<file path="config.mk">
export PLATFORM = asap7
export DESIGN_NAME = bus_switch_flat
export DESIGN_NICKNAME = d
export VERILOG_FILES = /design/src/rtl/bus_switch_if.sv /design/src/rtl/bus_switch.sv /design/src/flat_wrapper.sv
export SDC_FILE = /design/constraint.sdc
export NUM_CORES = 1
export LEC_CHECK = 0
export BUFFER_PORTS_ARGS = -buffer_cell BUFx2_ASAP7_75t_R
export CAP_MARGIN = 20
export CELL_PAD_IN_SITES_DETAIL_PLACEMENT = 2
export CELL_PAD_IN_SITES_GLOBAL_PLACEMENT = 2
export CORE_ASPECT_RATIO = 0.7
export CORE_MARGIN = 3
export CORE_UTILIZATION = 31
export CORNER = BC
export DETAILED_ROUTE_END_ITERATION = 8
export HOLD_SLACK_MARGIN = 5.0
export PLACE_DENSITY = 0.89
export SYNTH_ARGS = -nofsm -noshare
export SYNTH_HDL_FRONTEND = slang
export SYNTH_SLANG_ARGS = --single-unit
</file>
<file path="constraint.sdc">
# times in ps, capacitances in fF
create_clock -name clk -period 298 [get_ports clk]
set_clock_uncertainty 10 [all_clocks]
set_input_delay 29.8 -clock clk [delete_from_list [all_inputs] [get_ports clk]]
set_output_delay 29.8 -clock clk [all_outputs]
set_load 10 [all_outputs]
</file>
<file path="src/rtl/bus_switch_if.sv">
// Channel-select bus between a controller and the break-before-make bus switch.
interface bus_switch_if #(
    parameter int WIDTH    = 8,
    parameter int CHANNELS = 4
);
    localparam int SW = (CHANNELS > 1) ? $clog2(CHANNELS) : 1;

    logic [CHANNELS*WIDTH-1:0] in;
    logic [SW-1:0]             sel;
    logic                      enable;
    logic [WIDTH-1:0]          out;
    logic                      active;
    logic [SW-1:0]             cur_sel;
    logic                      busy;

    modport master (
        output in, sel, enable,
        input  out, active, cur_sel, busy
    );

    modport slave (
        input  in, sel, enable,
        output out, active, cur_sel, busy
    );
endinterface

</file>
<file path="src/rtl/bus_switch.sv">
// Break-before-make channel switch: registered mux output with a forced-zero
// dead time whenever the connected channel changes.
//
// state    | meaning
// ST_OFF   | nothing connected, out held at 0
// ST_CONN  | cur_sel connected, out follows its channel one clock late
// ST_BREAK | dead time between channels, out held at 0
module bus_switch #(
    parameter int WIDTH       = 8,
    parameter int CHANNELS    = 4,
    parameter int DEAD_CYCLES = 2
) (
    input  logic        clk,
    input  logic        rst_n,
    bus_switch_if.slave bus
);
    localparam int             SW        = (CHANNELS > 1) ? $clog2(CHANNELS) : 1;
    localparam logic [SW:0]    CH_LIMIT  = CHANNELS[SW:0];
    localparam logic [3:0]     DEAD_LOAD = 4'(DEAD_CYCLES - 1);

    typedef enum logic [1:0] {
        ST_OFF   = 2'd0,
        ST_CONN  = 2'd1,
        ST_BREAK = 2'd2
    } state_t;

    state_t            state_q, state_d;
    logic [3:0]        cnt_q, cnt_d;
    logic [SW-1:0]     cur_q, cur_d;
    logic [WIDTH-1:0]  out_q, out_d;
    logic [WIDTH-1:0]  ch_data;
    logic              sel_valid;

    assign sel_valid = ({1'b0, bus.sel} < CH_LIMIT);

    always_comb begin
        ch_data = '0;
        for (int k = 0; k < CHANNELS; k++) begin
            if (cur_q == SW'(k)) begin
                ch_data = bus.in[k*WIDTH +: WIDTH];
            end
        end
    end

    always_ff @(posedge clk or negedge rst_n) begin
        if (!rst_n) begin
            state_q <= ST_OFF;
            cnt_q   <= '0;
            cur_q   <= '0;
            out_q   <= '0;
        end else begin
            state_q <= state_d;
            cnt_q   <= cnt_d;
            cur_q   <= cur_d;
            out_q   <= out_d;
        end
    end

    always_comb begin
        state_d = state_q;
        cnt_d   = cnt_q;
        cur_d   = cur_q;
        out_d   = '0;
        case (state_q)
            ST_OFF: begin
                if (bus.enable && sel_valid) begin
                    cur_d   = bus.sel;
                    state_d = ST_CONN;
                end
            end
            ST_CONN: begin
                if (!bus.enable) begin
                    state_d = ST_OFF;
                end else if (bus.sel != cur_q) begin
                    state_d = ST_BREAK;
                    cnt_d   = DEAD_LOAD;
                end else begin
                    out_d = ch_data;
                end
            end
            ST_BREAK: begin
                // sel is only looked at on the final dead-time edge
                if (!bus.enable) begin
                    state_d = ST_OFF;
                end else if (cnt_q != 4'd0) begin
                    cnt_d = cnt_q - 4'd1;
                end else if (sel_valid) begin
                    cur_d   = bus.sel;
                    state_d = ST_CONN;
                end else begin
                    state_d = ST_OFF;
                end
            end
            default: state_d = ST_OFF;
        endcase
    end

    assign bus.out     = out_q;
    assign bus.active  = (state_q == ST_CONN);
    assign bus.busy    = (state_q == ST_BREAK);
    assign bus.cur_sel = cur_q;
endmodule

</file>
<file path="src/flat_wrapper.sv">
// flat-port wrapper written by rule: the top's interface ports become plain ports
module bus_switch_flat 
#(
    parameter int WIDTH       = 8,
    parameter int CHANNELS    = 4,
    parameter int DEAD_CYCLES = 2
)
  (clk, rst_n, bus_in, bus_sel, bus_enable, bus_out, bus_active, bus_cur_sel, bus_busy);
  bus_switch_if #(.WIDTH(WIDTH), .CHANNELS(CHANNELS)) bus_i ();
  input  logic clk;
  input  logic rst_n;
  input wire logic [$bits(bus_i.in)-1:0] bus_in;
  input wire logic [$bits(bus_i.sel)-1:0] bus_sel;
  input wire logic [$bits(bus_i.enable)-1:0] bus_enable;
  output wire logic [$bits(bus_i.out)-1:0] bus_out;
  output wire logic [$bits(bus_i.active)-1:0] bus_active;
  output wire logic [$bits(bus_i.cur_sel)-1:0] bus_cur_sel;
  output wire logic [$bits(bus_i.busy)-1:0] bus_busy;
  assign bus_i.in = bus_in;
  assign bus_i.sel = bus_sel;
  assign bus_i.enable = bus_enable;
  assign bus_out = bus_i.out;
  assign bus_active = bus_i.active;
  assign bus_cur_sel = bus_i.cur_sel;
  assign bus_busy = bus_i.busy;
  bus_switch #(.WIDTH(WIDTH), .CHANNELS(CHANNELS), .DEAD_CYCLES(DEAD_CYCLES)) u_core (.clk(clk), .rst_n(rst_n), .bus(bus_i));
endmodule
</file>
==> results of run 1 <==
==> layer usage <==
layer / share of wire (%) / GRT usage, % / wire length, um
M2: 33 / 6.040 / 162
M3: 38 / 5.542 / 183
M4: 17 / 3.281 / 84
M5: 11 / 2.751 / 55
M6: 0 / 0 / 0
M7: 0 / 0 / 0
==> synthesized netlist by cell type <==
cell	count	area share, %
XOR2x2	1	1.1
OR3x2	1	0.70
NOR2x1	3	1.8
AO21x1	19	11
AND2x2	18	11
AOI21x1	2	1.6
OR2x2	9	5.4
BUFx6f	1	1.0
OAI21x1	2	1.6
OA21x2	3	2.1
OA211x2	9	7.2
OR4x2	2	1.6
TIEHIx1	1	0.30
XOR2x1	1	1.2
DFFASRHQNx1	16	41
INVx1	15	4.5
INVx2	1	0.40
AND4x1	3	2.1
BUFx2	3	1.5
AOI211x1	1	1.2
NAND2x1	2	1.2
==> state kept, by name, summed over array words and instances (netlist names) <==
name	cells
u_core.bus.cur_sel	2
u_core.bus.out	8
u_core.state_q	2
u_core.cnt_q	4
==> logic make-up after synthesis <==
kind of cell	after synthesis
simple gates	38
compound gates	36
buf+inv	20
flops	16
xor+xnor	2
other cells	1
==> power by group through the flow <==
stage	sequential (mW)	combinational [mW]	clock, mW
floorplan	0.102	0.236	0
global placement	0.123	0.249	0
detailed placement	0.124	0.252	0
CTS	0.123	0.254	0.0546
global route	0.125	0.264	0.0564
finish	0.123	0.252	0.0537
==> stage by stage <==
stage                     cells  power, mW  util, %  hold WS, ps
final                       221     0.4287    46.19        11.39
after global routing        221     0.4447    46.19        11.80
after CTS                   221     0.4318    46.19        11.21
after detailed placement    212     0.3765    44.47        26.16
after global placement      212     0.3720    44.47        25.76
after floorplan             128     0.3381        -        2.897
==> final timing paths <==
path	endpoint	depth (start not counted)	from	slack (ps)
setup / recovery	bus_cur_sel[1]	2	u_core.bus.cur_sel[1]	59
hold / removal	u_core.bus.cur_sel[0]	3	bus_sel[0]	11
setup reg to reg	u_core.bus.out[1]	4	u_core.bus.cur_sel[1]	86
hold reg to reg	u_core.cnt_q[3]	1	u_core.cnt_q[3]	31
max in group asynchronous	u_core.bus.out[0]	3	rst_n	253
min in group asynchronous	u_core.cnt_q[0]	3	rst_n	13
==> worst max-delay path: cells and delay by family, from the launching register on <==
family   cells  cell delay (ps)
buf+inv      2               78
flops        1               84
==> cell type report <==
| type | count | area [um^2] |
|---|---|---|
| Tap cell | 40 | 1.166 |
| Multi-Input combinational cell | 76 | 7.436 |
| Inverter | 16 | 0.7144 |
| Tie cell | 16 | 0.6998 |
| Fill cell | 310 | 23.69 |
| Timing Repair Buffer | 53 | 3.864 |
| Clock buffer | 4 | 0.3937 |
| Sequential cell | 16 | 6.065 |
==> impl_results.md, run 1 <==
- Crit start category: flip-flop
- Routed vias: 1,201
- Core area: 44.03 um^2
- Post-DP HPWL: 425 um
- Post-Syn Area: 14.62 um^2
- # DRC: 0
- Share of cells above drive strength 1: 55.80%
- Critical Path Fanout Max: 19
- Area fraction in compound gates after synthesis: 25.02%
- Internal Power: 0.2332 mW
- Sequential area share after synthesis: 41.48%
- # diodes: 0
- Post-Layout Inst Area: 20.34 um^2
- Final setup vio count: 0
- Die area: 166.9 um^2
- Die height: 11.75 um
- Worst skew pair latency: 33 ps
- Area post-placement: 19.58 um^2
- Max Freq: 4186 MHz
- Die span in x: 14.21 um
- Final worst-path cycle share: 80.17%
- Slowest cell delay on critical path: 84 ps
- Largest net degree at the start of global routing: 20
- Main combinational cell family by area after synthesis: compound AO/OA/AOI/OAI gates
- PostCTS Resize Cnt: 0
- Share of power burned in registers: 28.6%
- Worst path slowest cell: DFFASRHQNx1
- Via-to-Cell Ratio: 5.434
- RSZ-0062 raised after global routing: no
- Slew Limit Headroom: 68.21%
- Layout area overhead: 39.08%
- WL final: 486 um
- Worst Path Required: 258 ps
- Clk root buf: BUFx2
- # clock sinks: 16
- I/O pin count: 49
- Clock share of power: 12.5%
- Syn_area_per_cell: 0.1294 um^2
- Fin crit period: 238.9 ps
- CTS hold repair buffers: 5
- Slew @ Worst Pin: 101.7 ps
- CTS tree: built
- Peak supply drop: 5.292 mV
- Power Density: 21,080 nW/um^2
- Final hold vios: 0
- Most frequent cells in the layout: BUFx2 (56), AO21x1 (19), AND2x2 (18)
- Setup_tns: 0 ps
- Total grt overflow: 0
- Post-synthesis simple-gate area fraction: 23.53%
- H-tree depth: 1
- Post-Synthesis Cells: 113
- Sw frac: 45.61%
- CP cell instances: INVx2 > BUFx2
- FF+latch count, synth: 16
- XOR/XNOR share of the synthesized area: 2.293%
- Core Rows: 20
- LEAKAGE: 10.90 nW
- CTS Buffer Depth: 2
- Synth warn: 1
- Synth cell types: 21
- Worst setup margin: 59.10 ps
- Crit path capture type: output pin
- Iteration-0 DRC Markers: 15
- ANT nets after route: 0
- Status: finished clean
- 1st-pass router iterations: 2
- Adder-cell area share of the yosys netlist: 0%
- Critical path type: reg -> out
- Number of global-route vias before repair: 1,289
- Psw: 0.1956 mW
- Initial Util: 33.21%
- Gr usage total: 3.491%
- Wire per inst: 2.199 um
- Max_cap viols: 0
- TritonCTS Buffers: 3
- RePlAce Congestion: 0.4998
- First-pass GRT wire length: 714 um
- I/O Buffers: 48
- Worst-path clk slew: 21 ps
- Final slew viol count: 0
- Worst min path class: in -> reg
- Commonest non-fill, non-tap cell in the layout: BUFx2
- Arrival time worst endpoint: 199 ps
- Combinational group share of total power: 58.9%
- Nets@finish: 219
- Setup repair bufs after CTS: 0
- DP Worst Slack: 88.20 ps
Power figures use the tool's default switching activity.
==> inputs of run 2 (changes only) <==
Settings changed: ABC_AREA set to 1, PLACE_DENSITY 0.89 to 0.84.
Clock period 298 ps to 230 ps, I/O delays scaled along.
==> run 2 against run 1 <==
Net effect: flip-flop and latch count stayed put; final cell count is 14% higher; clock power is 32% higher; combinational power is 79% higher; sequential share of layout area is 4.8 points lower; sequential power is 15% higher; routed wire length is 17% higher; critical endpoint is now bus_busy; largest cell class unchanged; largest power group unchanged.
==> impl_results.md, run 2 <==
- Status: finished clean (unchanged)
- Iteration-0 DRC Markers: 42 (was 15)
- Commonest non-fill, non-tap cell in the layout: BUFx2 (unchanged)
- Setup repair bufs after CTS: 0 (unchanged)
- TritonCTS Buffers: 3 (unchanged)
- Nets@finish: 248 (was 219)
- Arrival time worst endpoint: 172 ps (was 199 ps)
- Worst path bufs/invs: 3 (was 2)
- Share of the synthesized area in the top cell type: 36.02% (was 41.48%)
- Top_reg_cell synth: DFFASRHQNx1 (unchanged)
- Post-Syn Area: 16.84 um^2 (was 14.62 um^2)
- Crit start category: flip-flop (unchanged)
- ANT nets after route: 0 (unchanged)
- Setup_tns: 0 ps (unchanged)
- Final setup vio count: 0 (unchanged)
- Critical path type: reg -> out (unchanged)
- WHS Path Cells: 4 (was 3)
- H-tree depth: 1 (unchanged)
- Worst-path clk slew: 21 ps (about the same)
- DP Worst Slack: 58.55 ps (was 88.20 ps)
- First-pass GRT wire length: 857 um (was 714 um)
- Hold path startpoint: bus_sel[1] (was bus_sel[0])
- I/O pin count: 49 (unchanged)
- Peak supply drop: 6.190 mV (was 5.292 mV)
- FF+latch count, synth: 16 (unchanged)
- Initial Util: 33.95% (was 33.21%)
- Syn_area_per_cell: 0.1403 um^2 (was 0.1294 um^2)
- Worst min path class: in -> reg (unchanged)
- Synth warn: 1 (unchanged)
- Die height: 12.17 um (was 11.75 um)
- Worst setup margin: 25.41 ps (was 59.10 ps)
- Critical Path Fanout Max: 4 (was 19)
- Synth cell types: 23 (was 21)
- Sequential area share after synthesis: 36.02% (was 41.48%)
- Die span in x: 14.81 um (was 14.21 um)
- Most frequent cells in the layout: BUFx2 (75), INVx1 (27), DFFASRHQNx1 (16), TIEHIx1 (16), NAND2x1 (12) (was BUFx2 (56), AO21x1 (19), AND2x2 (18))
- I/O Buffers: 48 (unchanged)
- CTS tree: built (unchanged)
- Core area: 49.60 um^2 (was 44.03 um^2)
- Layout area overhead: 43.81% (was 39.08%)
- 1st-pass router iterations: 2 (unchanged)
- Slowest cell delay on critical path: 54 ps (was 84 ps)
- # diodes: 0 (unchanged)
- Final slew viol count: 0 (unchanged)
- Gr usage total: 3.898% (was 3.491%)
- Number of global-route vias before repair: 1,538 (was 1,289)
- Largest net degree at the start of global routing: 17 (was 20)
- Max Freq: 4888 MHz
- Worst Path Required: 197 ps (was 258 ps)
- Routed vias: 1,458 (was 1,201)
- Post-Synthesis Cells: 120 (was 113)
- Wire per inst: 2.258 um (was 2.199 um)
- Most used cell, CP: INVx1
- Hold endpoint: u_core.bus.cur_sel[1] (was u_core.bus.cur_sel[0])
- Reg2reg end: u_core.bus.out[0] (was u_core.bus.out[1])
- # clock sinks: 16 (unchanged)
- Max_cap viols: 0 (unchanged)
- Power Density: 27,440 nW/um^2 (was 21,080 nW/um^2)
- Worst r2r src: u_core.bus.cur_sel[0] (was u_core.bus.cur_sel[1])
- Crit path capture type: output pin (unchanged)
- Slew @ Worst Pin: 66.89 ps (was 101.7 ps)
- CTS Buffer Depth: 2 (unchanged)
- Worst skew pair latency: 33 ps (about the same)
- RSZ-0062 raised after global routing: no (unchanged)
- Fin crit period: 204.6 ps
- Core Rows: 21 (was 20)
- Largest area contributor in the netlist: DFFASRHQNx1 (unchanged)
- WL final: 569 um (was 486 um)
- Post-DP HPWL: 462.7 um (was 425 um)
- Reg2Reg Setup Slack: 33 ps (was 86 ps)
- Clk root buf: BUFx2 (unchanged)
- Reg2reg path depth: 7 (was 4)
- CP cell instances: INVx1 > NAND2x1 > INVx1 > BUFx2 (was INVx2 > BUFx2)
- Asr flop ratio synth: 100.0% (unchanged)
- Main area contributors after synthesis: DFFASRHQNx1 (36%), AOI221x1 (8.5%), INVx1 (7.0%) (was DFFASRHQNx1 (41%), AO21x1 (11%), AND2x2 (11%))
- Most instantiated cells after synthesis: INVx1 (27), DFFASRHQNx1 (16), NAND2x1 (12) (was AO21x1 (19), AND2x2 (18), DFFASRHQNx1 (16))
- Worst path slowest cell: DFFASRHQNx1 (unchanged)
- PostCTS Resize Cnt: 0 (unchanged)
- LEAKAGE: 11.51 nW (was 10.90 nW)
- Largest delay share family, worst path: buffers and inverters (was flip-flops)
- Share of cells above drive strength 1: 42.38% (was 55.80%)
- Slew Limit Headroom: 79.10% (was 68.21%)
- Via-to-Cell Ratio: 5.786 (was 5.434)
- Total grt overflow: 0 (unchanged)
- Die area: 180.2 um^2 (was 166.9 um^2)
- # DRC: 0 (unchanged)
- Final hold vios: 0 (unchanged)
- Final worst-path cycle share: 88.95%
- Most numerous cell in the Yosys netlist: INVx1 (was AO21x1)
- RePlAce Congestion: 0.4978 (was 0.4998)
- Max reg flops: 8 (unchanged)
==> run 2: report_power, final <==
part | total [mW] | internal [mW] | switching [mW]
registers | 0.142 | 0.112 | 0.0300
logic | 0.452 | 0.153 | 0.298
clock network | 0.0710 | 0.0371 | 0.0338
total | 0.664 | 0.302 | 0.362
==> run 2: how the worst max path moves through the flow <==
| stage | slack (ps) | depth (start not counted) | end | startpoint |
|---|---|---|---|---|
| 2_1_floorplan | 51 | 6 | u_core.cnt_q[0] | u_core.state_q[1] |
| 3_3_place_gp | 61 | 4 | u_core.bus.out[0] | u_core.bus.cur_sel[0] |
| 3_5_place_dp | 59 | 4 | u_core.bus.out[0] | u_core.bus.cur_sel[0] |
| 4_1_cts | 25 | 4 | bus_busy | u_core.state_q[1] |
| 5_1_grt | 19 | 4 | bus_busy | u_core.state_q[1] |
| 6_report | 25 | 4 | bus_busy | u_core.state_q[1] |
==> run 2: through the flow <==
step / area, um^2 / hold WS, ps / power, mW / util (%) / cells
floorplan: 17.50 / -3.904 / 0.5132 / - / 135
global placement: 22.07 / 18.41 / 0.5698 / 44.50 / 224
detailed placement: 22.07 / 18.97 / 0.5778 / 44.50 / 224
CTS: 24.22 / 7.564 / 0.6667 / 48.82 / 252
global route: 24.22 / 7.274 / 0.6932 / 48.82 / 252
finish: 24.22 / 8.778 / 0.6645 / 48.82 / 252
==> run 2: kinds of logic after synthesis <==
| family | count (synthesis) | synth area share, % |
|---|---|---|
| AO/OA/AOI/OAI | 35 | 28.48 |
| XOR/XNOR | 4 | 3.896 |
| other | 1 | 0.2597 |
| buffers and inverters | 30 | 8.918 |
| flip-flops | 16 | 36.02 |
| AND/OR/NAND/NOR | 34 | 22.42 |
==> run 2: tightest hold or removal path, stage by stage <==
cell	delay (ps)
BUFx2	10
BUFx2	15
NAND3x1	11
NAND2x1	6
==> run 2: layer usage <==
layer,up-vias,global-route usage (%),wire length (um)
M2,757,6.674,181
M1,555,-,-
M6,0,0,0
M4,54,2.399,58
M7,-,0,0
M5,0,2.873,79
M3,92,7.342,250
==> run 2: cell type report <==
type | instances | area (um^2)
inverters | 27 | 1.181
flip-flops and latches | 16 | 6.065
well taps | 42 | 1.225
fillers | 355 | 25.38
tie cells | 16 | 0.6998
multi-input cells | 73 | 9.229
clock buffers | 4 | 0.3937
repair buffers | 74 | 5.424
==> run 2: what timing repair did <==
| item | 4_1_cts | 5_1_grt |
|---|---|---|
| endpoints found under the setup margin | 0 | 0 |
| hold buffers | 24 | 0 |
| endpoints found under the hold margin | 27 | 0 |
==> inputs of run 3 (changes only) <==
Settings changed: BUFFER_PORTS_ARGS -buffer_cell BUFx2_ASAP7_75t_R to -buffer_cell BUFx4_ASAP7_75t_R.
==> run 3 against run 2 <==
Net effect: die area unchanged; first-iteration DRC count decreased by 2.4%; cell area increased by 4.9%; final cell count decreased by 1.2%; non-clock buffer count decreased by 3; via count increased by 0.82%; combinational power increased by 4.9%; largest power group unchanged; setup slack got worse by 6.8 ps.
==> impl_results.md, run 3 (synthesis results as in run 2) <==
- Largest net degree at the start of global routing: 17 (unchanged)
- Peak supply drop: 7.010 mV (was 6.190 mV)
- Slew Limit Headroom: 78.04% (was 79.10%)
- H-tree depth: 1 (unchanged)
- Hold endpoint: u_core.state_q[1] (was u_core.bus.cur_sel[1])
- Register area: 6.065 um^2 (unchanged)
- Nets@finish: 245 (was 248)
- Core area: 49.60 um^2 (unchanged)
- ANT nets after route: 0 (unchanged)
- Largest delay share family, worst path: buffers and inverters (unchanged)
- Setup repair bufs after CTS: 0 (unchanged)
- Worst-path clk slew: 23 ps (was 21 ps)
- Max_cap viols: 0 (unchanged)
- Arrival time worst endpoint: 178 ps (was 172 ps)
- Worst path slowest cell: DFFASRHQNx1 (unchanged)
- TritonCTS Buffers: 3 (unchanged)
- Max Freq: 4731 MHz (was 4888 MHz)
- # clock sinks: 16 (unchanged)
- Critical Path Fanout Max: 4 (unchanged)
- RSZ-0062 raised after global routing: no (unchanged)
- Multi-input logic area: 9.229 um^2 (unchanged)
- Gr usage total: 4.110% (was 3.898%)
- Final hold vios: 0 (unchanged)
- First-pass GRT wire length: 897 um (was 857 um)
- Max reg flops: 8 (unchanged)
- Hold path startpoint: bus_enable (was bus_sel[1])
- Post-DP HPWL: 482.1 um (was 462.7 um)
- Reg2reg path depth: 6 (was 7)
- Die span in x: 14.81 um (unchanged)
- Slew @ Worst Pin: 70.26 ps (was 66.89 ps)
- 1st-pass router iterations: 2 (unchanged)
- Clk root buf: BUFx2 (unchanged)
- RePlAce Congestion: 0.5011 (was 0.4978)
- WHS Path Cells: 3 (was 4)
- Critical path type: reg -> out (unchanged)
- Final worst-path cycle share: 91.90% (was 88.95%)
- M2 wire length: 190 um (was 181 um)
- DP Worst Slack: 56.46 ps (was 58.55 ps)
- Final slew viol count: 0 (unchanged)
- CTS hold repair buffers: 20 (was 24)
- Via-to-Cell Ratio: 5.904 (was 5.786)
- Crit start category: flip-flop (unchanged)
- Core Rows: 21 (unchanged)
- I/O pin count: 49 (unchanged)
- Final setup vio count: 0 (unchanged)
- WL final: 597 um (was 569 um)
- LEAKAGE: 12.92 nW (was 11.51 nW)
- CTS tree: built (unchanged)
- Most frequent cells in the layout: BUFx4 (48), INVx1 (27), BUFx2 (24) (was BUFx2 (75), INVx1 (27), DFFASRHQNx1 (16), TIEHIx1 (16), NAND2x1 (12))
- Routed vias: 1,470 (was 1,458)
- Wire length on M3: 270 um (was 250 um)
- CTS Buffer Depth: 2 (unchanged)
- Worst path bufs/invs: 3 (unchanged)
- Power Density: 27,140 nW/um^2 (was 27,440 nW/um^2)
- Worst min path class: in -> reg (unchanged)
- Crit path capture type: output pin (unchanged)
- Initial Util: 33.95% (unchanged)
- Layout area overhead: 50.82% (was 43.81%)
- # DRC: 0 (unchanged)
- Setup_tns: 0 ps (unchanged)
- Total grt overflow: 0 (unchanged)
- Most used cell, CP: INVx1 (unchanged)
- Wire per inst: 2.398 um (was 2.258 um)
- Iteration-0 DRC Markers: 41 (was 42)
- Number of global-route vias before repair: 1,510 (was 1,538)
- Share of cells above drive strength 1: 41.55% (was 42.38%)
- # diodes: 0 (unchanged)
- Reg2Reg Setup Slack: 37 ps (was 33 ps)
- Die area: 180.2 um^2 (unchanged)
- M4 wire len: 67 um (was 58 um)
- Slowest cell delay on critical path: 55 ps (was 54 ps)
- Worst setup margin: 18.64 ps (was 25.41 ps)
- CP cell instances: INVx1 > NAND2x1 > INVx1 > BUFx4 (was INVx1 > NAND2x1 > INVx1 > BUFx2)
- Worst r2r src: u_core.bus.cur_sel[1] (was u_core.bus.cur_sel[0])
- Die height: 12.17 um (unchanged)
- Commonest non-fill, non-tap cell in the layout: BUFx4 (was BUFx2)
- Status: finished clean (unchanged)
- WHS: 7.050 ps (was 8.778 ps)
- Worst Path Required: 197 ps (about the same)
- Layout fillers: 348 (was 355)
- I/O Buffers: 48 (unchanged)
- Fin crit period: 211.4 ps (was 204.6 ps)
- Reg2reg end: u_core.bus.out[2] (was u_core.bus.out[0])
- PostCTS Resize Cnt: 0 (unchanged)
- Worst skew pair latency: 34 ps (was 33 ps)
## run 3: cell count changes in the layout (fill, tap and decap cells not counted)
cell / before / now
BUFx2: 75 / 24
BUFx4: 0 / 48
## run 3: final cells by class
class / instances / area share (%)
multi-input cells: 73 / 36.34
flip-flops and latches: 16 / 23.88
tie cells: 16 / 2.755
clock buffers: 4 / 1.550
repair buffers: 71 / 26.00
well taps: 42 / 4.822
inverters: 27 / 4.650
## run 3: routing by layer
layer | GRT usage (%) | part of all wire, %
M5 | 2.674 | 12
M6 | 0 | 0
M2 | 7.192 | 32
M7 | 0 | 0
M3 | 7.690 | 45
M4 | 2.777 | 11
## run 3: worst max path at each step
stage	from	slack (ps)	to	cells after the start
3_3_place_gp	u_core.bus.cur_sel[0]	61	u_core.bus.out[0]	4
4_1_cts	u_core.state_q[1]	25	bus_busy	4
5_1_grt	u_core.state_q[1]	13	bus_busy	4
3_5_place_dp	u_core.bus.cur_sel[0]	56	u_core.cnt_q[3]	5
2_1_floorplan	u_core.state_q[1]	51	u_core.cnt_q[0]	6
6_report	u_core.state_q[1]	19	bus_busy	4
## run 3: stage by stage
stage                     instance area (um^2)  std cells  utilization (%)  total power, mW
after global placement                   23.47        224            47.33           0.5898
after CTS                                25.33        248            51.06           0.6850
after global routing                     25.40        249            51.21           0.7144
after detailed placement                 23.47        224            47.33           0.5981
final                                    25.40        249            51.21           0.6893
after floorplan                          17.50        135                -           0.5132
## run 3: where the power goes
part | internal [mW] | total (mW) | switching (mW)
logic | 0.171 | 0.474 | 0.303
registers | 0.112 | 0.142 | 0.0299
clock network | 0.0372 | 0.0737 | 0.0365
## run 3: tightest hold or removal path, cell delays in order
cell and delay (ps):
BUFx4 17, OAI21x1 12, NOR2x2 12
